The PDK used here is ASAP7 with modified .lib files: the timing, capacitance and power values were changed, while the .lef, .gds and wire RC files are unchanged. All results below are for the modified .lib, and differ from what the original PDK gives.

<file path="src/rtl/lut_logic_pkg.sv">
// Shared types and constants for the programmable LUT logic unit.
// Holds the loader state enum and the reset (Q = A) table generator.
package lut_logic_pkg;

    localparam int CNT_W = 16;

    typedef enum logic {
        IDLE = 1'b0,
        LOAD = 1'b1
    } state_e;

    // Bit i of the table equals bit k-1 of i, i.e. the output follows input A.
    function automatic logic [63:0] reset_table(input int k);
        logic [63:0] t;
        t = '0;
        for (int i = 0; i < 64; i++) begin
            if (i < (1 << k)) begin
                t[i] = ((i >> (k - 1)) & 1) != 0;
            end
        end
        return t;
    endfunction

endpackage

</file>
<file path="src/rtl/lut_logic_unit_if.sv">
// Handshake, result and table-load signals of the LUT logic unit.
// The ones_count signal exists only when LUT_COUNT_EN is defined.
interface lut_logic_unit_if
    import lut_logic_pkg::*;
#(
    parameter int K  = 3,
    parameter int CH = 4
);

    logic              in_valid;
    logic              in_ready;
    logic [CH*K-1:0]   in_data;
    logic              out_valid;
    logic              out_ready;
    logic [CH-1:0]     out_data;
    logic              load_start;
    logic              load_valid;
    logic              load_bit;
    logic              busy;
`ifdef LUT_COUNT_EN
    logic [CNT_W-1:0]  ones_count;
`endif

    modport master (
        output in_valid, in_data, out_ready,
        output load_start, load_valid, load_bit,
        input  in_ready, out_valid, out_data, busy
`ifdef LUT_COUNT_EN
        , input ones_count
`endif
    );

    modport slave (
        input  in_valid, in_data, out_ready,
        input  load_start, load_valid, load_bit,
        output in_ready, out_valid, out_data, busy
`ifdef LUT_COUNT_EN
        , output ones_count
`endif
    );

endinterface

</file>
<file path="src/rtl/lut_logic_unit_loader.sv">
// Serial truth-table loader: IDLE/LOAD FSM, shadow register and commit.
// The active table only changes when the final bit of a load is accepted.
module lut_loader
    import lut_logic_pkg::*;
#(
    parameter int K = 3
) (
    input  logic            clk,
    input  logic            rst_n,
    input  logic            load_start_i,
    input  logic            load_valid_i,
    input  logic            load_bit_i,
    output logic [2**K-1:0] table_o,
    output logic            busy_o
);

    localparam int N = 2**K;
    localparam logic [63:0]  RST64 = reset_table(K);
    localparam logic [N-1:0] RST   = RST64[N-1:0];
    localparam logic [K-1:0] LAST  = '1;

    state_e         state_q, state_d;
    logic [K-1:0]   cnt_q, cnt_d;
    logic [N-1:0]   shadow_q, shadow_d;
    logic [N-1:0]   table_q, table_d;

    always_ff @(posedge clk or negedge rst_n) begin
        if (!rst_n) begin
            state_q  <= IDLE;
            cnt_q    <= '0;
            shadow_q <= RST;
            table_q  <= RST;
        end else begin
            state_q  <= state_d;
            cnt_q    <= cnt_d;
            shadow_q <= shadow_d;
            table_q  <= table_d;
        end
    end

    always_comb begin
        state_d  = state_q;
        cnt_d    = cnt_q;
        shadow_d = shadow_q;
        table_d  = table_q;
        unique case (state_q)
            IDLE: begin
                if (load_start_i) begin
                    state_d = LOAD;
                    cnt_d   = '0;
                end
            end
            LOAD: begin
                if (load_valid_i) begin
                    shadow_d[cnt_q] = load_bit_i;
                    cnt_d           = cnt_q + 1'b1;
                    // Last bit: commit includes the bit arriving this cycle.
                    if (cnt_q == LAST) begin
                        table_d = shadow_d;
                        state_d = IDLE;
                    end
                end
            end
            default: state_d = IDLE;
        endcase
    end

    assign table_o = table_q;
    assign busy_o  = (state_q == LOAD);

endmodule

</file>
<file path="src/rtl/lut_logic_unit.sv">
// Top of the LUT logic unit: handshake register, per-channel lookups and
// the optional saturating ones counter (enabled by LUT_COUNT_EN).
module lut_logic_unit
    import lut_logic_pkg::*;
#(
    parameter int K  = 3,
    parameter int CH = 4
) (
    input logic             clk,
    input logic             rst_n,
    lut_logic_unit_if.slave bus
);

    localparam int N = 2**K;

    logic [N-1:0]  table_w;
    logic          busy_w;
    logic [CH-1:0] look_w;
    logic [CH-1:0] out_data_q, out_data_d;
    logic          out_valid_q, out_valid_d;
    logic          in_ready_w;
    logic          in_fire;
    logic          out_fire;

    lut_loader #(.K(K)) u_loader (
        .clk          (clk),
        .rst_n        (rst_n),
        .load_start_i (bus.load_start),
        .load_valid_i (bus.load_valid),
        .load_bit_i   (bus.load_bit),
        .table_o      (table_w),
        .busy_o       (busy_w)
    );

    assign in_ready_w = !busy_w && (!out_valid_q || bus.out_ready);
    assign in_fire    = bus.in_valid && in_ready_w;
    assign out_fire   = out_valid_q && bus.out_ready;

    always_comb begin
        look_w = '0;
        for (int c = 0; c < CH; c++) begin
            look_w[c] = table_w[bus.in_data[c*K +: K]];
        end
    end

    always_comb begin
        out_data_d  = out_data_q;
        out_valid_d = out_valid_q;
        if (in_fire) begin
            out_data_d  = look_w;
            out_valid_d = 1'b1;
        end else if (out_fire) begin
            out_valid_d = 1'b0;
        end
    end

    always_ff @(posedge clk or negedge rst_n) begin
        if (!rst_n) begin
            out_data_q  <= '0;
            out_valid_q <= 1'b0;
        end else begin
            out_data_q  <= out_data_d;
            out_valid_q <= out_valid_d;
        end
    end

    assign bus.in_ready  = in_ready_w;
    assign bus.out_valid = out_valid_q;
    assign bus.out_data  = out_data_q;
    assign bus.busy      = busy_w;

`ifdef LUT_COUNT_EN
    localparam int SW = CNT_W + 1;

    logic [CNT_W-1:0] cnt_q, cnt_d;
    logic [CNT_W:0]   sum_w;

    always_comb begin
        sum_w = {1'b0, cnt_q} + SW'($countones(out_data_q));
        cnt_d = cnt_q;
        if (out_fire) begin
            cnt_d = sum_w[CNT_W] ? '1 : sum_w[CNT_W-1:0];
        end
    end

    always_ff @(posedge clk or negedge rst_n) begin
        if (!rst_n) begin
            cnt_q <= '0;
        end else begin
            cnt_q <= cnt_d;
        end
    end

    assign bus.ones_count = cnt_q;
`endif

endmodule
</file>
<file path="src/flat_wrapper.sv">
// flat-port wrapper written by rule: the top's interface ports become plain ports
module lut_logic_unit_flat import lut_logic_pkg::*;
#(
    parameter int K  = 3,
    parameter int CH = 4
)
  (clk, rst_n, bus_in_valid, bus_in_data, bus_out_ready, bus_load_start, bus_load_valid, bus_load_bit, bus_in_ready, bus_out_valid, bus_out_data, bus_busy);
  lut_logic_unit_if #(.K(K), .CH(CH)) bus_i ();
  input logic clk;
  input logic rst_n;
  input wire logic [$bits(bus_i.in_valid)-1:0] bus_in_valid;
  input wire logic [$bits(bus_i.in_data)-1:0] bus_in_data;
  input wire logic [$bits(bus_i.out_ready)-1:0] bus_out_ready;
  input wire logic [$bits(bus_i.load_start)-1:0] bus_load_start;
  input wire logic [$bits(bus_i.load_valid)-1:0] bus_load_valid;
  input wire logic [$bits(bus_i.load_bit)-1:0] bus_load_bit;
  output wire logic [$bits(bus_i.in_ready)-1:0] bus_in_ready;
  output wire logic [$bits(bus_i.out_valid)-1:0] bus_out_valid;
  output wire logic [$bits(bus_i.out_data)-1:0] bus_out_data;
  output wire logic [$bits(bus_i.busy)-1:0] bus_busy;
  assign bus_i.in_valid = bus_in_valid;
  assign bus_i.in_data = bus_in_data;
  assign bus_i.out_ready = bus_out_ready;
  assign bus_i.load_start = bus_load_start;
  assign bus_i.load_valid = bus_load_valid;
  assign bus_i.load_bit = bus_load_bit;
  assign bus_in_ready = bus_i.in_ready;
  assign bus_out_valid = bus_i.out_valid;
  assign bus_out_data = bus_i.out_data;
  assign bus_busy = bus_i.busy;
  lut_logic_unit #(.K(K), .CH(CH)) u_core (.clk(clk), .rst_n(rst_n), .bus(bus_i));
endmodule
</file>
<file path="config.mk">
export PLATFORM = asap7
export DESIGN_NAME = lut_logic_unit_flat
export DESIGN_NICKNAME = d
export VERILOG_FILES = /design/src/rtl/lut_logic_pkg.sv /design/src/rtl/lut_logic_unit_if.sv /design/src/rtl/lut_logic_unit_loader.sv /design/src/rtl/lut_logic_unit.sv /design/src/flat_wrapper.sv
export SDC_FILE = /design/constraint.sdc
export NUM_CORES = 1
export LEC_CHECK = 0
export ABC_AREA = 0
export BUFFER_PORTS_ARGS = -buffer_cell BUFx2_ASAP7_75t_R
export CORE_UTILIZATION = 29
export CORNER = TC
export DETAILED_ROUTE_END_ITERATION = 10
export GPL_ROUTABILITY_DRIVEN = 1
export PLACE_DENSITY = 0.54
export REMOVE_ABC_BUFFERS = 1
export SLEW_MARGIN = 15
export SYNTH_ARGS = -nofsm -noshare
export SYNTH_HDL_FRONTEND = slang
export SYNTH_SLANG_ARGS = --single-unit
export TC_NLDM_LIB_FILES = /design/modified/asap7sc7p5t_AO_RVT_TT_nldm_211120.lib /design/modified/asap7sc7p5t_INVBUF_RVT_TT_nldm_220122.lib /design/modified/asap7sc7p5t_OA_RVT_TT_nldm_211120.lib /design/modified/asap7sc7p5t_SIMPLE_RVT_TT_nldm_211120.lib /design/modified/asap7sc7p5t_SEQ_RVT_TT_nldm_220123.lib
</file>
<file path="constraint.sdc">
# times in ps, capacitances in fF
create_clock -name clk -period 230 [get_ports clk]
set_input_delay 34.5 -clock clk [delete_from_list [all_inputs] [get_ports clk]]
set_output_delay 34.5 -clock clk [all_outputs]
set_load 3 [all_outputs]
</file>
<file path="asap7_excerpts/config.mk">
# From asap7/config.mk (excerpt)
# The design's config.mk overrides what is set with ?=.
export DONT_USE_CELLS          = *x1p*_ASAP7* *xp*_ASAP7*
export DONT_USE_CELLS          += SDF* ICG*
export IO_PLACER_H             ?= M4
export IO_PLACER_V             ?= M5
export PLACE_DENSITY ?= 0.60
export MIN_ROUTING_LAYER       ?= M2
export MIN_CLK_ROUTING_LAYER   ?= M4
export MAX_ROUTING_LAYER       ?= M7
</file>
<file path="asap7_excerpts/tech.lef">
# From asap7/lef/asap7_tech_1x_201209.lef (excerpt)
LAYER M1
  TYPE ROUTING ;
  DIRECTION VERTICAL ;
  PITCH 0.036 ;
  WIDTH 0.018 ;
END M1
LAYER M2
  TYPE ROUTING ;
  DIRECTION HORIZONTAL ;
  WIDTH 0.018 ;
  PITCH 0.045 0.036 ;
END M2
LAYER M3
  TYPE ROUTING ;
  DIRECTION VERTICAL ;
  PITCH 0.036 ;
  WIDTH 0.018 ;
END M3
LAYER M4
  TYPE ROUTING ;
  DIRECTION HORIZONTAL ;
  PITCH 0.048 ;
  WIDTH 0.024 ;
END M4
LAYER M5
  TYPE ROUTING ;
  DIRECTION VERTICAL ;
  PITCH 0.048 ;
  WIDTH 0.024 ;
END M5
LAYER M6
  TYPE ROUTING ;
  DIRECTION HORIZONTAL ;
  PITCH 0.064 ;
  WIDTH 0.032 ;
END M6
LAYER M7
  TYPE ROUTING ;
  DIRECTION VERTICAL ;
  PITCH 0.064 ;
  WIDTH 0.032 ;
  TYPE ROUTING ;
  DIRECTION VERTICAL ;
END M7
# From asap7/lef/asap7sc7p5t_28_R_1x_220121a.lef (excerpt)
SITE asap7sc7p5t
  CLASS CORE ;
  SIZE 0.054 BY 0.270 ;
END asap7sc7p5t
</file>
<file path="asap7_excerpts/setRC.tcl">
# From asap7/setRC.tcl (excerpt)
# kohm/um and fF/um, for estimates until the routed wires are extracted.
set_layer_rc -layer M2 -resistance 4.62311E-02 -capacitance 1.84542E-01
set_layer_rc -layer M3 -resistance 3.63251E-02 -capacitance 1.53955E-01
set_layer_rc -layer M4 -resistance 2.03083E-02 -capacitance 1.89434E-01
set_layer_rc -layer M5 -resistance 1.93005E-02 -capacitance 1.71593E-01
set_layer_rc -layer M6 -resistance 1.18619E-02 -capacitance 1.76146E-01
set_layer_rc -layer M7 -resistance 1.25311E-02 -capacitance 1.47030E-01
set_wire_rc -signal -resistance 3.23151E-02 -capacitance 1.73323E-01
set_wire_rc -clock -resistance 5.13971E-02 -capacitance 1.44549E-01
</file>
<file path="asap7_excerpts/modified/cells.lib">
/* Modified .lib (not the original ASAP7 values) */
/* Excerpt of the modified library that the flow read. Cells: for some kinds of gate, the type with
   the most instances after synthesis of run 1. Some cells of the worst setup path after layout of
   run 1 are included. Some of that path's arcs have their delay table, with only the index points
   near the path's slews and loads. Where several tables fit an arc's edges, the slowest sets its
   delay; tables that set no delay on this path are left out. Further tables are examples, with
   their first few index points only. Units and nominal conditions, the same in each file, are given
   once. Other cells, attributes and tables are omitted. */
/* /design/modified/asap7sc7p5t_AO_RVT_TT_nldm_211120.lib (modified) */
library (asap7sc7p5t_AO_RVT_TT_nldm_211120) {
  delay_model : table_lookup;
  capacitive_load_unit (1,ff);
  leakage_power_unit : "1pW";
  time_unit : "1ps";
  voltage_unit : "1V";
  nom_voltage : 0.7;
  lu_table_template (delay_template_7x7_x1) {
    variable_1 : input_net_transition;
    variable_2 : total_output_net_capacitance;
  }
  cell (AO21x1_ASAP7_75t_R) {
    area : 0.08748;
    leakage_power () {
      value : 60.6665;
    }
    pin (Y) {
      direction : output;
      function : "(A1 * A2) + (B)";
      max_capacitance : 46.08;
      timing () {
        related_pin : "A1";
        timing_sense : positive_unate;
        timing_type : combinational;
        cell_rise (delay_template_7x7_x1) {
          index_1 ("5, 10, 20");
          index_2 ("0.72, 1.44");
          values ( \
            "11.2751, 13.4881", \
            "12.0243, 14.2362", \
            "13.4005, 15.6148" \
          );
        }
      }
    }
    pin (A1) {
      direction : input;
      capacitance : 0.411459;
      rise_capacitance : 0.411459;
      fall_capacitance : 0.405134;
    }
    pin (A2) {
      direction : input;
      capacitance : 0.421815;
      rise_capacitance : 0.421815;
      fall_capacitance : 0.421511;
    }
    pin (B) {
      direction : input;
      capacitance : 0.422345;
      rise_capacitance : 0.417737;
      fall_capacitance : 0.422345;
    }
  }
}
/* /design/modified/asap7sc7p5t_INVBUF_RVT_TT_nldm_220122.lib (modified) */
library (asap7sc7p5t_INVBUF_RVT_TT_nldm_211120) {
  lu_table_template (delay_template_7x7_x1) {
    variable_1 : input_net_transition;
    variable_2 : total_output_net_capacitance;
  }
  cell (BUFx2_ASAP7_75t_R) {
    area : 0.0729;
    leakage_power () {
      value : 68.213;
    }
    pin (Y) {
      direction : output;
      function : "A";
      max_capacitance : 92.16;
    }
    pin (A) {
      direction : input;
      capacitance : 0.400709;
      rise_capacitance : 0.400709;
      fall_capacitance : 0.400672;
    }
  }
  cell (BUFx3_ASAP7_75t_R) {
    area : 0.08748;
    pin (Y) {
      direction : output;
      function : "A";
      max_capacitance : 92.16;
      timing () {
        related_pin : "A";
        timing_sense : positive_unate;
        timing_type : combinational;
        cell_fall (delay_template_7x7_x1) {
          index_1 ("10, 20");
          index_2 ("1.44, 2.88, 5.76");
          values ( \
            "19.9829, 22.4174, 26.5127", \
            "24.0045, 26.4177, 30.4904" \
          );
        }
      }
    }
    pin (A) {
      direction : input;
      capacitance : 0.472193;
      rise_capacitance : 0.472193;
      fall_capacitance : 0.472174;
    }
  }
  cell (BUFx6f_ASAP7_75t_R) {
    area : 0.1458;
    pin (Y) {
      direction : output;
      function : "A";
      max_capacitance : 184.32;
      timing () {
        related_pin : "A";
        timing_sense : positive_unate;
        timing_type : combinational;
        cell_fall (delay_template_7x7_x1) {
          index_1 ("10, 20, 40");
          index_2 ("5.76, 11.52, 23.04");
          values ( \
            "21.7305, 25.8369, 33.1634", \
            "25.592, 29.6989, 37.0079", \
            "32.2665, 36.5161, 43.885" \
          );
        }
      }
    }
    pin (A) {
      direction : input;
      capacitance : 0.902153;
      rise_capacitance : 0.901267;
      fall_capacitance : 0.902153;
    }
  }
  cell (INVx1_ASAP7_75t_R) {
    area : 0.04374;
    leakage_power () {
      value : 41.9502;
    }
    pin (Y) {
      direction : output;
      function : "!A";
      max_capacitance : 46.08;
      timing () {
        related_pin : "A";
        timing_sense : negative_unate;
        timing_type : combinational;
        cell_rise (delay_template_7x7_x1) {
          index_1 ("5, 10, 20");
          index_2 ("0.72, 1.44, 2.88");
          values ( \
            "6.69994, 9.54601, 15.1082", \
            "8.43838, 11.2674, 16.7935", \
            "11.2454, 14.8105, 20.5297" \
          );
        }
      }
    }
    pin (A) {
      direction : input;
      capacitance : 0.564134;
      rise_capacitance : 0.564134;
      fall_capacitance : 0.563879;
    }
  }
}
/* /design/modified/asap7sc7p5t_OA_RVT_TT_nldm_211120.lib (modified) */
library (asap7sc7p5t_OA_RVT_TT_nldm_211120) {
  lu_table_template (delay_template_7x7_x1) {
    variable_1 : input_net_transition;
    variable_2 : total_output_net_capacitance;
  }
  power_lut_template (power_template_7x7_x1) {
    variable_1 : input_transition_time;
    variable_2 : total_output_net_capacitance;
  }
  cell (OA21x2_ASAP7_75t_R) {
    area : 0.10206;
    leakage_power () {
      value : 129.81;
    }
    pin (Y) {
      direction : output;
      function : "(A1 * B) + (A2 * B)";
      max_capacitance : 92.16;
      timing () {
        related_pin : "B";
        timing_sense : positive_unate;
        timing_type : combinational;
        when : "(A1 * !A2)";
        cell_fall (delay_template_7x7_x1) {
          index_1 ("10, 20");
          index_2 ("2.88, 5.76");
          values ( \
            "12.8, 15.8401", \
            "14.9225, 17.9745" \
          );
        }
      }
      internal_power () {
        related_pin : "B";
        when : "(!A1 * A2)";
        rise_power (power_template_7x7_x1) {
          index_1 ("5, 10, 20");
          index_2 ("1.44, 2.88");
          values ( \
            "0.205958, 0.215911", \
            "0.201568, 0.21122", \
            "0.196606, 0.201074" \
          );
        }
      }
    }
    pin (A1) {
      direction : input;
      capacitance : 0.532497;
      rise_capacitance : 0.525259;
      fall_capacitance : 0.532497;
    }
    pin (A2) {
      direction : input;
      capacitance : 0.561495;
      rise_capacitance : 0.560567;
      fall_capacitance : 0.561495;
    }
    pin (B) {
      direction : input;
      capacitance : 0.549748;
      rise_capacitance : 0.549748;
      fall_capacitance : 0.542507;
    }
  }
}
/* /design/modified/asap7sc7p5t_SIMPLE_RVT_TT_nldm_211120.lib (modified) */
library (asap7sc7p5t_SIMPLE_RVT_TT_nldm_211120) {
  lu_table_template (delay_template_7x7_x1) {
    variable_1 : input_net_transition;
    variable_2 : total_output_net_capacitance;
  }
  power_lut_template (power_template_7x7_x1) {
    variable_1 : input_transition_time;
    variable_2 : total_output_net_capacitance;
  }
  cell (AND2x2_ASAP7_75t_R) {
    area : 0.08748;
    leakage_power () {
      value : 155.777;
    }
    pin (Y) {
      direction : output;
      function : "(A * B)";
      max_capacitance : 92.16;
      timing () {
        related_pin : "A";
        timing_sense : positive_unate;
        timing_type : combinational;
        cell_rise (delay_template_7x7_x1) {
          index_1 ("5, 10");
          index_2 ("1.44, 2.88");
          values ( \
            "12.3616, 14.6411", \
            "13.1322, 15.4048" \
          );
        }
      }
    }
    pin (A) {
      direction : input;
      capacitance : 0.343161;
      rise_capacitance : 0.343161;
      fall_capacitance : 0.333773;
    }
    pin (B) {
      direction : input;
      capacitance : 0.373689;
      rise_capacitance : 0.373478;
      fall_capacitance : 0.373689;
    }
  }
  cell (NAND2x1_ASAP7_75t_R) {
    area : 0.08748;
    leakage_power () {
      value : 88.4984;
    }
    pin (Y) {
      direction : output;
      function : "(!A) + (!B)";
      max_capacitance : 46.08;
      timing () {
        related_pin : "A";
        timing_sense : negative_unate;
        timing_type : combinational;
        cell_rise (delay_template_7x7_x1) {
          index_1 ("5, 10");
          index_2 ("0.72, 1.44");
          values ( \
            "8.19791, 10.5396", \
            "9.55307, 11.9717" \
          );
        }
      }
      internal_power () {
        related_pin : "B";
        rise_power (power_template_7x7_x1) {
          index_1 ("5, 10, 20");
          index_2 ("0.72, 1.44");
          values ( \
            "0.139604, 0.145158", \
            "0.134112, 0.138463", \
            "0.128679, 0.13199" \
          );
        }
      }
    }
    pin (A) {
      direction : input;
      capacitance : 0.960478;
      rise_capacitance : 0.960478;
      fall_capacitance : 0.925352;
    }
    pin (B) {
      direction : input;
      capacitance : 0.960621;
      rise_capacitance : 0.959178;
      fall_capacitance : 0.960621;
    }
  }
  cell (NOR2x1_ASAP7_75t_R) {
    area : 0.08748;
    leakage_power () {
      value : 40.2108;
    }
    pin (Y) {
      direction : output;
      function : "(!A * !B)";
      max_capacitance : 46.08;
      timing () {
        related_pin : "A";
        timing_sense : negative_unate;
        timing_type : combinational;
        cell_rise (delay_template_7x7_x1) {
          index_1 ("5, 10");
          index_2 ("0.72, 1.44, 2.88");
          values ( \
            "5.41275, 7.04902, 10.2725", \
            "6.28966, 7.93885, 11.1791" \
          );
        }
      }
    }
    pin (A) {
      direction : input;
      capacitance : 0.921251;
      rise_capacitance : 0.886644;
      fall_capacitance : 0.921251;
    }
    pin (B) {
      direction : input;
      capacitance : 0.935806;
      rise_capacitance : 0.935806;
      fall_capacitance : 0.933533;
    }
  }
  cell (OR5x2_ASAP7_75t_R) {
    area : 0.13122;
    leakage_power () {
      value : 93.6086;
    }
    pin (Y) {
      direction : output;
      function : "(A) + (B) + (C) + (D) + (E)";
      max_capacitance : 92.16;
      timing () {
        related_pin : "A";
        timing_sense : positive_unate;
        timing_type : combinational;
        cell_rise (delay_template_7x7_x1) {
          index_1 ("5, 10");
          index_2 ("1.44, 2.88");
          values ( \
            "14.7679, 17.4124", \
            "16.0526, 18.6399" \
          );
        }
      }
    }
    pin (A) {
      direction : input;
      capacitance : 0.434368;
      rise_capacitance : 0.434368;
      fall_capacitance : 0.432567;
    }
    pin (B) {
      direction : input;
      capacitance : 0.394362;
      rise_capacitance : 0.384628;
      fall_capacitance : 0.394362;
    }
    pin (C) {
      direction : input;
      capacitance : 0.392813;
      rise_capacitance : 0.382908;
      fall_capacitance : 0.392813;
    }
    pin (D) {
      direction : input;
      capacitance : 0.394088;
      rise_capacitance : 0.38351;
      fall_capacitance : 0.394088;
    }
    pin (E) {
      direction : input;
      capacitance : 0.425202;
      rise_capacitance : 0.413871;
      fall_capacitance : 0.425202;
    }
  }
  cell (TIEHIx1_ASAP7_75t_R) {
    area : 0.04374;
    leakage_power () {
      value : 0.491026;
    }
    pin (H) {
      direction : output;
      function : "1";
    }
  }
  cell (XNOR2x2_ASAP7_75t_R) {
    area : 0.16038;
    leakage_power () {
      value : 198.691;
    }
    pin (Y) {
      direction : output;
      function : "(A * B) + (!A * !B)";
      max_capacitance : 92.16;
      timing () {
        related_pin : "A";
        timing_sense : positive_unate;
        timing_type : combinational;
        when : "B";
        cell_rise (delay_template_7x7_x1) {
          index_1 ("5, 10");
          index_2 ("1.44, 2.88, 5.76");
          values ( \
            "17.205, 20.1086, 25.0949", \
            "18.1121, 21.0153, 26.0027" \
          );
        }
      }
    }
    pin (A) {
      direction : input;
      capacitance : 0.700312;
      rise_capacitance : 0.697243;
      fall_capacitance : 0.700312;
    }
    pin (B) {
      direction : input;
      capacitance : 0.677051;
      rise_capacitance : 0.677051;
      fall_capacitance : 0.601754;
    }
  }
}
/* /design/modified/asap7sc7p5t_SEQ_RVT_TT_nldm_220123.lib (modified) */
library (asap7sc7p5t_SEQ_RVT_TT_nldm_220123) {
  lu_table_template (delay_template_7x7) {
    variable_1 : input_net_transition;
    variable_2 : total_output_net_capacitance;
  }
  power_lut_template (passive_power_template_7x1) {
    variable_1 : input_transition_time;
  }
  cell (DFFASRHQNx1_ASAP7_75t_R) {
    area : 0.37908;
    leakage_power () {
      value : 251.043;
    }
    pin (QN) {
      direction : output;
      function : "IQN";
      max_capacitance : 46.08;
      timing () {
        related_pin : "CLK";
        timing_sense : non_unate;
        timing_type : rising_edge;
        cell_fall (delay_template_7x7) {
          index_1 ("10, 20, 40");
          index_2 ("0.72, 1.44");
          values ( \
            "56.7292, 62.8508", \
            "60.2545, 66.3777", \
            "66.1954, 72.326" \
          );
        }
      }
    }
    pin (CLK) {
      direction : input;
      capacitance : 0.351803;
      rise_capacitance : 0.351803;
      fall_capacitance : 0.350433;
      internal_power () {
        when : "(!D * !RESETN * !SETN * !QN)";
        rise_power (passive_power_template_7x1) {
          index_1 ("5, 10, 20");
          values ( \
            "0.323087, 0.319571, 0.313666" \
          );
        }
      }
    }
    pin (D) {
      direction : input;
      capacitance : 0.426876;
      rise_capacitance : 0.426876;
      fall_capacitance : 0.424654;
    }
    pin (RESETN) {
      direction : input;
      capacitance : 0.56224;
      rise_capacitance : 0.56224;
      fall_capacitance : 0.560366;
    }
    pin (SETN) {
      direction : input;
      capacitance : 0.820382;
      rise_capacitance : 0.818702;
      fall_capacitance : 0.820382;
    }
    ff (IQN,IQNN) {
      clear : "!SETN";
      clocked_on : "CLK";
      next_state : "!D";
      preset : "!RESETN";
    }
  }
}
</file>
The following results are with the modified .lib, not the original.
=== Yosys cells after proc, flatten, opt, wreduce, memory -nomap -nowiden ===
Cells that the tools add are included.

* Register bits after elaboration: 25
* Latch bits: 0
* Bits in writable memories: 0
* Bits in read-only memories: 0
* Input port bits: 19
* Output and inout bits: 7
* Word-level logic and storage cells: 48
* Memories kept: 0

* Add/sub/neg operators: 1
* $mul: 0
* Div/mod/pow operators: 0
* Order comparisons: 6
* Equality and inequality tests: 3
* Shifts and indexed selects: 0
* Mux-type cells: 20
* Bitwise logic cells: 1
* Reduce and logical (&&, ||, !) cells: 11

{| class="wikitable"
|+ Operators by type and width
! operator !! number
|-
| 3-bit by 4-bit < comparator with 1-bit output (second input constant) || 5
|-
| 1-bit binary-select mux with 3-bit select || 4
|-
| 1-bit 2-to-1 mux || 10
|-
| 8-bit bitwise mux || 1
|-
| 3-bit 2-to-1 mux || 2
|-
| 3-bit one-hot mux with 2 select lines || 1
|-
| 1-bit logical AND || 4
|-
| 2-bit != test (second input constant) || 2
|-
| 2-bit AND reduction || 2
|-
| 3-bit by 1-bit adder with 3-bit output (second input constant) || 1
|-
| 1-bit demux with 3-bit select || 1
|-
| 3-bit equality test (second input constant) || 1
|-
| 3-bit by 1-bit greater-or-equal comparator with 1-bit output (second input constant) || 1
|-
| 3-bit AND reduction || 1
|-
| 1-bit zero test || 2
|-
| 1-bit one-hot mux with 2 select lines || 1
|-
| 2-bit nonzero test || 1
|-
| 1-bit logical OR || 1
|-
| 1-bit inverter || 1
|}

=== Logic depth before layout (Yosys ltp) ===
Gate-level depths: netlist of run 1.

* Depth after elaboration: 5
* Depth in mapped cells: 6
* Mapped depth without buffers: 4

=== Cells and area by module ===
Synthesis of run 1 repeated with hierarchy kept, for this count alone.

* Cells, all modules: 196
* Area, all modules: 25.530 µm²

{| class="wikitable"
|+ Modules (own cells, without submodules)
! module !! times used !! cells each !! area an instance (µm²) !! sequential area each (µm²)
|-
| lut_loader || 1 || 106 || 15.601 || 7.203
|-
| lut_logic_unit || 1 || 90 || 9.929 || 1.895
|}

=== Worst setup path before layout of run 1 ===
OpenSTA, ideal clock, no wires.

* Kind: flip-flop to flip-flop
* From: register u_core.u_loader.state_q, in the netlist u_core.u_loader.busy_o
* To: register u_core.u_loader.table_q[1], in the netlist u_core.u_loader.table_o[1]
* Setup time: 19.1 ps
* Data arrival time: 158.5 ps
* Required time: 210.9 ps
* Slack: 52.4 ps
* Cell stages (with the launch flop): 6
* Path buffers: 2
* Period minus slack after synthesis: 177.6 ps
* Path through: DFFASRHQNx1 > BUFx12f > INVx8 > AND4x2 > BUFx12f > OA21x2

* Cells in the longest elaborated chain, start to end: 1

{| class="wikitable"
|+ Ends and longest elaborated chain
! element !! RTL line !! text
|-
| start: declaration || lut_logic_unit_loader.sv:22 || <nowiki>state_e state_q, state_d;</nowiki>
|-
| start signal: assignment || lut_logic_unit_loader.sv:34 || <nowiki>state_q <= state_d;</nowiki>
|-
| 3-bit AND reduction (no line) || - ||
|-
| end signal: assignment || lut_logic_unit_loader.sv:37 || <nowiki>table_q <= table_d;</nowiki>
|-
| end: declaration || lut_logic_unit_loader.sv:25 || <nowiki>logic [N-1:0] table_q, table_d;</nowiki>
|}

No other way between the ends.
A chain may end at the register's enable or synchronous reset.

=== Worst setup path after layout of run 1 ===
* From: register u_core.u_loader.state_q, in the netlist u_core.u_loader.busy_o
* To: output port bus_in_ready

* Cells in the longest elaborated chain, start to end: 2

{| class="wikitable"
|+ Ends and longest elaborated chain
! element !! RTL line !! text
|-
| 1-bit zero test || lut_logic_unit.sv:35 || <nowiki>assign in_ready_w = !busy_w && (!out_valid_q || bus.out_ready);</nowiki>
|-
| 1-bit logical AND || lut_logic_unit.sv:35 ||
|-
| end: declaration || flat_wrapper.sv:17 || <nowiki>output wire logic [$bits(bus_i.in_ready)-1:0] bus_in_ready;</nowiki>
|}

No other way between the ends.

=== Cells and area after synthesis of run 1, for the excerpt's cell types ===
{| class="wikitable"
|+ Cells by type
! cell !! number !! area (µm²)
|-
| NAND2x1 || 27 || 2.362
|-
| DFFASRHQNx1 || 24 || 9.098
|-
| OA21x2 || 19 || 1.939
|-
| INVx1 || 16 || 0.700
|-
| AO21x1 || 15 || 1.312
|-
| AND2x2 || 13 || 1.137
|-
| NOR2x1 || 10 || 0.875
|-
| BUFx2 || 9 || 0.656
|-
| OR5x2 || 4 || 0.525
|-
| BUFx6f || 3 || 0.437
|-
| XNOR2x2 || 1 || 0.160
|-
| TIEHIx1 || 1 || 0.044
|-
| other types (15) || 40 || 5.234
|-
| all cells || 182 || 24.480
|}

=== Cell delays on the worst setup path of the routed design of run 1 ===
Loads are pin plus wire capacitance. Wire resistance can move a delay away from a plain table lookup.

* Kind: flip-flop to output port
* Launch clock arrival: 48.8 ps

{| class="wikitable"
|+ Arc by arc
! cell !! pins !! edges !! input wire delay (ps) !! input slew (ps) !! load capacitance (fF) !! arc delay (ps)
|-
| DFFASRHQNx1 || CLK to QN || rise to fall || 0.0 || 36.1 || 0.92 || 66.8
|-
| BUFx6f || A to Y || fall to fall || 0.1 || 23.8 || 6.44 || 26.8
|-
| OA21x2 || B to Y || fall to fall || 0.6 || 14.4 || 4.84 || 15.3
|-
| BUFx3 || A to Y || fall to fall || 0.8 || 14.9 || 3.12 || 24.6
|}

* Data arrival time: 184.0 ps
* Required time: 195.5 ps
* Slack: 11.5 ps

The following results are with the modified .lib, not the original.
==> results.cfg, run 1 <==
[sta]
fmax_ghz = 4.576
finalHoldViolCount = 0
tns_ps = 0
slew_headroom = 0.6661
period_share = 0.9501
tightest_slew_ps = 106.9
rsz0062_at_grt = false
min_period_ps = 218.5
setup_viol = 0
fin_skew_ps = 4.106
slew_viol_final = 0

[routing]
drtIter0Drc = 14
viasPerCell = 5.570
wire_per_inst_um = 1.436
wirelength_um = 418
ant_nets = 0
route.vias.total = 1621
first_pass_iters = 2
drc = 0

[global_route]
grt_max_degree = 25
grt_pass1_vias = 1462
grt_util_all_layers = 0.04080
use_m4 = 0.01721
m3_usage = 0.08279
grt-busiest-layer = M2
grt_use_m2 = 0.08919
grt_pass1_wl_um = 657
overflow = 0

[finish]
stdcell_count = 291
area_delta_synth_final_pct = 15.60
multiInputGateArea_um2 = 12.35
nets = 245
drive_above_1_share = 0.4222
n_fill_cell = 412
antenna_cells = 0
seqCellArea_um2 = 9.098

[placement]
dp_hpwl_um = 318.9
gp_congestion = 0.4995
io_buffers = 25
dp.cells = 280

[clock_network]
cts_made_buffers = 3
cts.sinks = 24
cts_tree = done
path_clk_slew_ps = 36
clockBufferDepth = 2
clock_latency_ps = 49
h-tree-depth = 1
clock-root-buffer = BUFx2

[critical_path]
path_class = reg2out
arrival_ps = 184
crit_family = flip-flops
crit_buf_inv = 2
critPathSlowestCell = DFFASRHQNx1
critical_path.cell_chain = BUFx6f > OA21x2 > BUFx3
critPathMaxStageDelay_ps = 67
end_kind = primary output
path_max_fanout = 6
startpoint_type = flop
cp.required_ps = 196

[logic_synthesis]
synth_top_area_share = 0.3716
syn_inst = 182
ys_async_sr_fraction = 1.000
yosysSeqAreaShare = 0.3716
syn_area_um2 = 24.48
synth-main-ff-cell = DFFASRHQNx1
yosysTopAreaCell = DFFASRHQNx1
syn_avg_cell_area_um2 = 0.1345
ys_ff_latch = 24
yosys-top-cells-area = DFFASRHQNx1, NAND2x1, OA21x2
yosysWarnings = 1
synthDistinctLibCells = 27

[floorplanning]
rows = 33
io_pins = 26
start_util = 0.3011
coreArea_um2 = 81.31
die_area_um2 = 125.1
die_h_um = 11.19
fp.dieW_um = 11.19

[pwr]
ir_worst_vdd_mv = 4.844
internal_power_mw = 0.4388
switchingPower_mw = 0.2161
clkPwrFrac = 0.072
switching_share = 0.3300
p_per_area_nw_per_um2 = 23140
pwr-share-comb = 0.446
seqPwrFrac = 0.482
total_leakage_power_nw = 14.65

[run]
drv_cap = 0

[worst_hold_path]
hold_path_class = in2reg

[run_status]
status = completed
## sequential cells by signal (all words and copies together) (netlist names)
register	cells
u_core.bus.out_data	4
u_core.u_loader.shadow_q	7
u_core.u_loader.cnt_q	3
u_core.u_loader.table_o	8
u_core.u_loader.busy_o	1
u_core.bus.out_valid	1
## worst register-to-register path, stage by stage, from the launching register on
cell and delay (ps):
DFFASRHQNx1 67, BUFx6f 27, BUFx3 25, OR5x2 43
NAND2x1 9, OA21x2 13
## power groups by stage
stage / sequential, mW / clock, mW / combinational [mW]
6_report: 0.316 / 0.0473 / 0.292
5_1_grt: 0.321 / 0.0530 / 0.306
4_1_cts: 0.317 / 0.0503 / 0.294
3_5_place_dp: 0.327 / 0 / 0.283
3_3_place_gp: 0.328 / 0 / 0.282
2_1_floorplan: 0.318 / 0 / 0.235
## Yosys cell counts (2+ instances only)
library cell	instances
BUFx6f	3
INVx1	16
DFFASRHQNx1	24
OAI21x1	2
NAND2x1	27
OA31x2	4
NAND2x2	2
BUFx4f	3
OR5x2	4
INVx2	3
NOR2x1	10
OR4x1	3
AO21x1	15
AND5x1	3
BUFx12f	2
BUFx2	9
AND2x2	13
AOI21x1	4
OA211x2	9
OA21x2	19
## layout by cell type, fill, tap and decap left out, types with 9 or more instances in the layout
cell	instances
TIEHIx1	24
NOR2x1	10
NAND2x1	27
BUFx2	32
AO21x1	15
OA21x2	19
OA211x2	9
DFFASRHQNx1	24
AND2x2	13
INVx1	16
## per-stage QoR
| stage | utilization | setup WS (ps) | power, mW | hold WS, ps | cell area, um^2 |
|---|---|---|---|---|---|
| after floorplan | - | 41.25 | 0.5535 | 6.499 | 23.52 |
| after global placement | 0.3364 | 33.37 | 0.6093 | 45.89 | 27.35 |
| after detailed placement | 0.3364 | 33.80 | 0.6101 | 45.62 | 27.35 |
| after CTS | 0.3479 | 5.425 | 0.6607 | 3.436 | 28.29 |
| after global routing | 0.3480 | 1.214 | 0.6805 | 3.215 | 28.30 |
| final | 0.3480 | 11.48 | 0.6549 | 5.740 | 28.30 |
## per-layer routing
| metal | share of wire | wire length [um] | vias up |
|---|---|---|---|
| M2 | 0.41 | 170 | 890 |
| M3 | 0.49 | 204 | 56 |
| M4 | 0.081 | 34 | 8 |
| M1 | - | - | 667 |
| M7 | 0 | 0 | - |
| M5 | 0.022 | 9 | 0 |
| M6 | 0 | 0 | 0 |
## area by class of cell
| type | instances | area share |
|---|---|---|
| timing repair buffer | 33 | 0.08913 |
| inverter | 20 | 0.03606 |
| tap | 66 | 0.06801 |
| tie | 24 | 0.03709 |
| sequential | 24 | 0.3215 |
| clock buffer | 4 | 0.01185 |
| multi-input combinational | 120 | 0.4364 |
## logic make-up after synthesis
kind of cell | after synthesis | share of synthesized area
other cells | 1 | 0.001787
simple gates | 65 | 0.2519
compound gates | 54 | 0.2460
xor+xnor | 1 | 0.006552
buf+inv | 37 | 0.1221
flops | 24 | 0.3716
## repair_timing
item | in CTS | in global routing
setup buffers | 2 | 0
hold buffers | 5 | 0
pin swaps | 0 | 0
hold endpoints to repair | 20 | 0
resized for setup | 0 | 1
endpoints found under the setup margin | 2 | 1
## path summary, 6_finish.rpt
path,cells after the start,startpoint,endpoint,slack [ps]
worst max-delay path,3,u_core.u_loader.busy_o,bus_in_ready,11
worst min-delay path,3,bus_in_valid,u_core.bus.out_valid,6
worst max register to register,5,u_core.u_loader.busy_o,u_core.u_loader.shadow_q[5],32
worst min register to register,1,u_core.bus.out_valid,u_core.bus.out_valid,54
max in group asynchronous,2,rst_n,u_core.u_loader.shadow_q[4],162
min in group asynchronous,2,rst_n,u_core.bus.out_data[1],7
Note: power is estimated with default switching activity, not from simulation.
==> run 2, diff against run 1 <==
--- a/config.mk
+++ b/config.mk
@@ -7,11 +7,11 @@
 export LEC_CHECK = 0
 export ABC_AREA = 0
 export BUFFER_PORTS_ARGS = -buffer_cell BUFx2_ASAP7_75t_R
-export CORE_UTILIZATION = 29
+export CORE_UTILIZATION = 58
 export CORNER = TC
 export DETAILED_ROUTE_END_ITERATION = 10
 export GPL_ROUTABILITY_DRIVEN = 1
-export PLACE_DENSITY = 0.54
+export PLACE_DENSITY = 0.88
 export REMOVE_ABC_BUFFERS = 1
 export SLEW_MARGIN = 15
 export SYNTH_ARGS = -nofsm -noshare
The following results are with the modified .lib, not the original.
==> run 2 against run 1 <==
Compared with the run above: total power up 1.4%; cell area decreased by 1.6%; sequential power barely moved; sequential cell count did not move; routed wire length up 0.24%; core utilization up 35 points; combinational power increased by 5%; die area decreased by 42%; clock skew about the same; sequential share of layout area rose by 0.52 points; highest routed layer unchanged.
==> results.cfg, run 2 (same netlist as run 1, synthesis figures left out) <==
[routing]
drtIter0Drc = 50
first_pass_iters = 2
route.vias.total = 1698
drc = 0
wire_per_inst_um = 1.535
ant_nets = 0
wirelength_um = 419
viasPerCell = 6.220

[sta]
setup_viol = 0
slew_viol_final = 0
tightest_slew_ps = 99.66
tns_ps = 0
period_share = 0.9872
slew_headroom = 0.6886
fmax_ghz = 4.404
fin_skew_ps = 4.154
min_period_ps = 227.0
finalHoldViolCount = 0
rsz0062_at_grt = true

[finish]
seqCellArea_um2 = 9.098
n_fill_cell = 209
stdcell_count = 273
multiInputGateArea_um2 = 12.35
antenna_cells = 0
drive_above_1_share = 0.4273
final_common_cell = BUFx2
largest_reg_flops = 8
nets = 247
area_delta_synth_final_pct = 13.76
final_cell_mix = BUFx2, NAND2x1, DFFASRHQNx1, TIEHIx1, OA21x2

[global_route]
grt_max_degree = 25
grt_pass1_vias = 1614
grt_util_all_layers = 0.07806
grt_pass1_wl_um = 707
overflow = 0

[clock_network]
cts.sinks = 24
path_clk_slew_ps = 39
clock_latency_ps = 51
h-tree-depth = 1
cts_tree = done
clock-root-buffer = BUFx2
cts_made_buffers = 3
clockBufferDepth = 2

[pwr]
finalPower_mw = 0.6641
total_leakage_power_nw = 14.75
p_per_area_nw_per_um2 = 23850
ir_worst_vdd_mv = 8.049

[floorplanning]
coreArea_um2 = 39.91
io_pins = 26
start_util = 0.6135
die_area_um2 = 72.18
rows = 23
fp.dieW_um = 8.496
die_h_um = 8.496

[critical_path]
reg2reg_from = u_core.u_loader.busy_o
end_kind = primary output
arrival_ps = 193
crit_start = u_core.u_loader.busy_o
endpoint = bus_in_ready
cp.required_ps = 196
path_max_fanout = 6
path_class = reg2out
startpoint_type = flop
rrSetupSlack_ps = 29
r2r_end = u_core.u_loader.shadow_q[3]
worstRegToRegCells = 5

[placement]
gp_congestion = 0.5084
dp.cells = 261
dp_hpwl_um = 316.4
io_buffers = 25

[run]
drv_cap = 0

[run_status]
status = completed

[worst_hold_path]
hold_path_class = in2reg
[run 2: cell types whose count changed in the layout (fill, tap and decap cells not counted), sizes merged]
cell  before  now
BUF       37   38
INV       20   21
[run 2: worst min path at each step]
stage                  start                     endpoint  slack (ps)  cells after the start
6_report        bus_in_valid         u_core.bus.out_valid           3                      3
3_5_place_dp   bus_out_ready         u_core.bus.out_valid          47                      2
4_1_cts         bus_in_valid         u_core.bus.out_valid           2                      3
3_3_place_gp   bus_out_ready         u_core.bus.out_valid          48                      2
2_1_floorplan          rst_n  u_core.u_loader.shadow_q[4]           6                      0
5_1_grt         bus_in_valid         u_core.bus.out_valid         0.9                      3
[run 2: report_power, final]
group          switching, mW  leakage (nW)  total (mW)  internal [mW]
Clock                 0.0321         0.165      0.0447         0.0125
Sequential            0.0571          3.87       0.313          0.256
Combinational          0.136          10.7       0.306          0.170
Total                  0.225          14.7       0.664          0.439
[run 2: layout make-up]
| class | instances | area share |
|---|---|---|
| Multi-Input combinational cell | 120 | 0.4435 |
| Sequential cell | 24 | 0.3267 |
| Clock buffer | 3 | 0.007853 |
| Tap cell | 46 | 0.04817 |
| Clock inverter | 1 | 0.002618 |
| Timing Repair Buffer | 35 | 0.09686 |
| Tie cell | 24 | 0.03770 |
| Inverter | 20 | 0.03665 |
[run 2: stage by stage]
stage / setup slack [ps] / utilization / hold slack (ps) / area [um^2]
after floorplan: 41.25 / - / 6.499 / 23.52
after global placement: 38.48 / 0.6730 / 47.94 / 26.86
after detailed placement: 33.21 / 0.6730 / 47.10 / 26.86
after CTS: 5.347 / 0.6960 / 1.835 / 27.77
after global routing: -2.745 / 0.6978 / 0.9167 / 27.85
final: 2.952 / 0.6978 / 3.456 / 27.85
[run 2: per-layer routing]
layer | wire, um | track usage
M7 | 0 | 0
M6 | 0 | 0
M3 | 216 | 0.1653
M4 | 41 | 0.02025
M5 | 12 | 0.02250
M2 | 148 | 0.1711
[run 2: critical path, stage by stage, from the launching register on]
cell and delay [ps]:
DFFASRHQNx1 73, BUFx3 27, OA21x2 15, BUFx3 25
[run 2: repair_timing]
item / CTS / global route
setup endpoints to repair: 2 / 2
hold endpoints to repair: 23 / 0
resized for setup: 0 / 2
hold buffers: 5 / 0
setup buffers: 3 / 0
==> run 3, diff against run 2 <==
--- a/config.mk
+++ b/config.mk
@@ -9,10 +9,10 @@
 export BUFFER_PORTS_ARGS = -buffer_cell BUFx2_ASAP7_75t_R
 export CORE_UTILIZATION = 58
 export CORNER = TC
+export CTS_CLUSTER_DIAMETER = 50
 export DETAILED_ROUTE_END_ITERATION = 10
 export GPL_ROUTABILITY_DRIVEN = 1
 export PLACE_DENSITY = 0.88
-export REMOVE_ABC_BUFFERS = 1
 export SLEW_MARGIN = 15
 export SYNTH_ARGS = -nofsm -noshare
 export SYNTH_HDL_FRONTEND = slang
The following results are with the modified .lib, not the original.
==> run 3 against run 2 <==
Compared with the run above: cell count decreased by 0.73%; worst setup slack improved by 4.9 ps; clock skew decreased by 0.42 ps; routed wire length decreased by 3.1%; clock power increased by 6.5%; sequential power increased by 2%; global-route usage decreased by 0.11 points; non-clock buffer count decreased by 2; via count decreased by 3.7%; register-to-register slack improved by 4 ps; cell area decreased by 0.68%; critical path type unchanged; largest cell class unchanged.
==> results.cfg, run 3 (same netlist as run 1, synthesis figures left out) <==
[run_status]
status = completed

[worst_hold_path]
min_path_cells = 3
hold_path_class = in2reg
min_from = bus_in_valid
hold_path_end = u_core.bus.out_valid

[finish]
final_cell_mix = BUFx2, NAND2x1, DFFASRHQNx1, TIEHIx1, OA21x2
final_common_cell = BUFx2
nets = 245
fin_area_um2 = 27.66
antenna_cells = 0
drive_above_1_share = 0.4222
largest_reg_flops = 8
area_delta_synth_final_pct = 12.98

[floorplanning]
die_area_um2 = 72.18
fp.dieW_um = 8.496
start_util = 0.6135
io_pins = 26
rows = 23
die_h_um = 8.496
coreArea_um2 = 39.91

[clock_network]
cts_made_buffers = 3
clock-root-buffer = BUFx2
clock_latency_ps = 49
h-tree-depth = 1
clockBufferDepth = 2
cts_tree = done
path_clk_slew_ps = 37
cts.sinks = 24

[sta]
fin_skew_ps = 3.737
slew_headroom = 0.6719
setup_viol = 0
period_share = 0.9658
tightest_slew_ps = 105.0
min_period_ps = 222.1
fmax_ghz = 4.502
rsz0062_at_grt = false
finalHoldViolCount = 0
tns_ps = 0
slew_viol_final = 0

[routing]
drc = 0
wirelength_um = 406
first_pass_iters = 4
route.vias.total = 1635
wire_per_inst_um = 1.498
drtIter0Drc = 17
ant_nets = 0
viasPerCell = 6.033

[critical_path]
reg2reg_from = u_core.u_loader.cnt_q[0]
crit_start = u_core.u_loader.busy_o
cp.required_ps = 196
worstRegToRegCells = 4
rrSetupSlack_ps = 33
r2r_end = u_core.u_loader.shadow_q[2]
path_class = reg2out
startpoint_type = flop
path_max_fanout = 7
arrival_ps = 188
end_kind = primary output

[pwr]
ir_worst_vdd_mv = 7.495
total_leakage_power_nw = 14.56
p_per_area_nw_per_um2 = 23720

[run]
drv_cap = 0

[global_route]
grt_max_degree = 25
grt_pass1_wl_um = 689
grt_util_all_layers = 0.07694
overflow = 0
grt_pass1_vias = 1518

[placement]
gp_congestion = 0.4966
io_buffers = 25
dp_hpwl_um = 317.8
placedInstanceArea_um2 = 26.77
## run 3: report_power, final
group          internal [mW]  total (mW)  switching [mW]  leakage (nW)
Sequential             0.256       0.318          0.0615          3.87
Clock                 0.0171      0.0476          0.0305         0.171
Combinational          0.164       0.291           0.127          10.5
Total                  0.438       0.656           0.219          14.6
## run 3: worst max-delay path, cell delays in order, from the launching register on
cell,delay (ps)
DFFASRHQNx1,69
BUFx3,32
INVx8,10
BUFx2,25
## run 3: timing repair
action,CTS,global route
cloned,0,0
hold endpoints to repair,22,0
resized for setup,0,1
setup endpoints to repair,2,1
hold buffers,5,0
setup buffers,2,0
## run 3: layout make-up
class                           count  area, um^2
Timing Repair Buffer               33       2.464
Tap cell                           46       1.341
Multi-Input combinational cell    120       12.35
Inverter                           20       1.021
Tie cell                           24       1.050
Sequential cell                    24       9.098
Fill cell                         251       12.25
Clock buffer                        4      0.3353
## run 3: per-layer routing
layer	GRT usage	wire, um	part of all wire	vias to the layer above
M3	0.1667	211	0.52	90
M1	-	-	-	667
M7	0	0	0	-
M6	0	0	0	0
M5	0.02000	11	0.027	0
M4	0.02263	41	0.10	15
M2	0.1638	141	0.35	863
## run 3: metrics by stage
| stage | util | setup slack [ps] | std cells | total power, mW | hold WS (ps) |
|---|---|---|---|---|---|
| after floorplan | - | 52.40 | 205 | 0.5966 | 6.499 |
| after global placement | 0.6708 | 35.55 | 260 | 0.6046 | 45.83 |
| after detailed placement | 0.6708 | 35.31 | 260 | 0.6101 | 46.02 |
| after CTS | 0.6927 | 6.556 | 271 | 0.6578 | 4.060 |
| after global routing | 0.6931 | 1.542 | 271 | 0.6805 | 4.439 |
| final | 0.6931 | 7.875 | 271 | 0.6561 | 5.723 |
## run 3: worst max-delay path by stage
stage,to,depth (start not counted)
final,bus_busy,3
after global routing,bus_busy,3
after CTS,bus_in_ready,3
after detailed placement,u_core.u_loader.table_o[2],4
after global placement,u_core.u_loader.table_o[6],4
after floorplan,u_core.u_loader.table_o[1],5
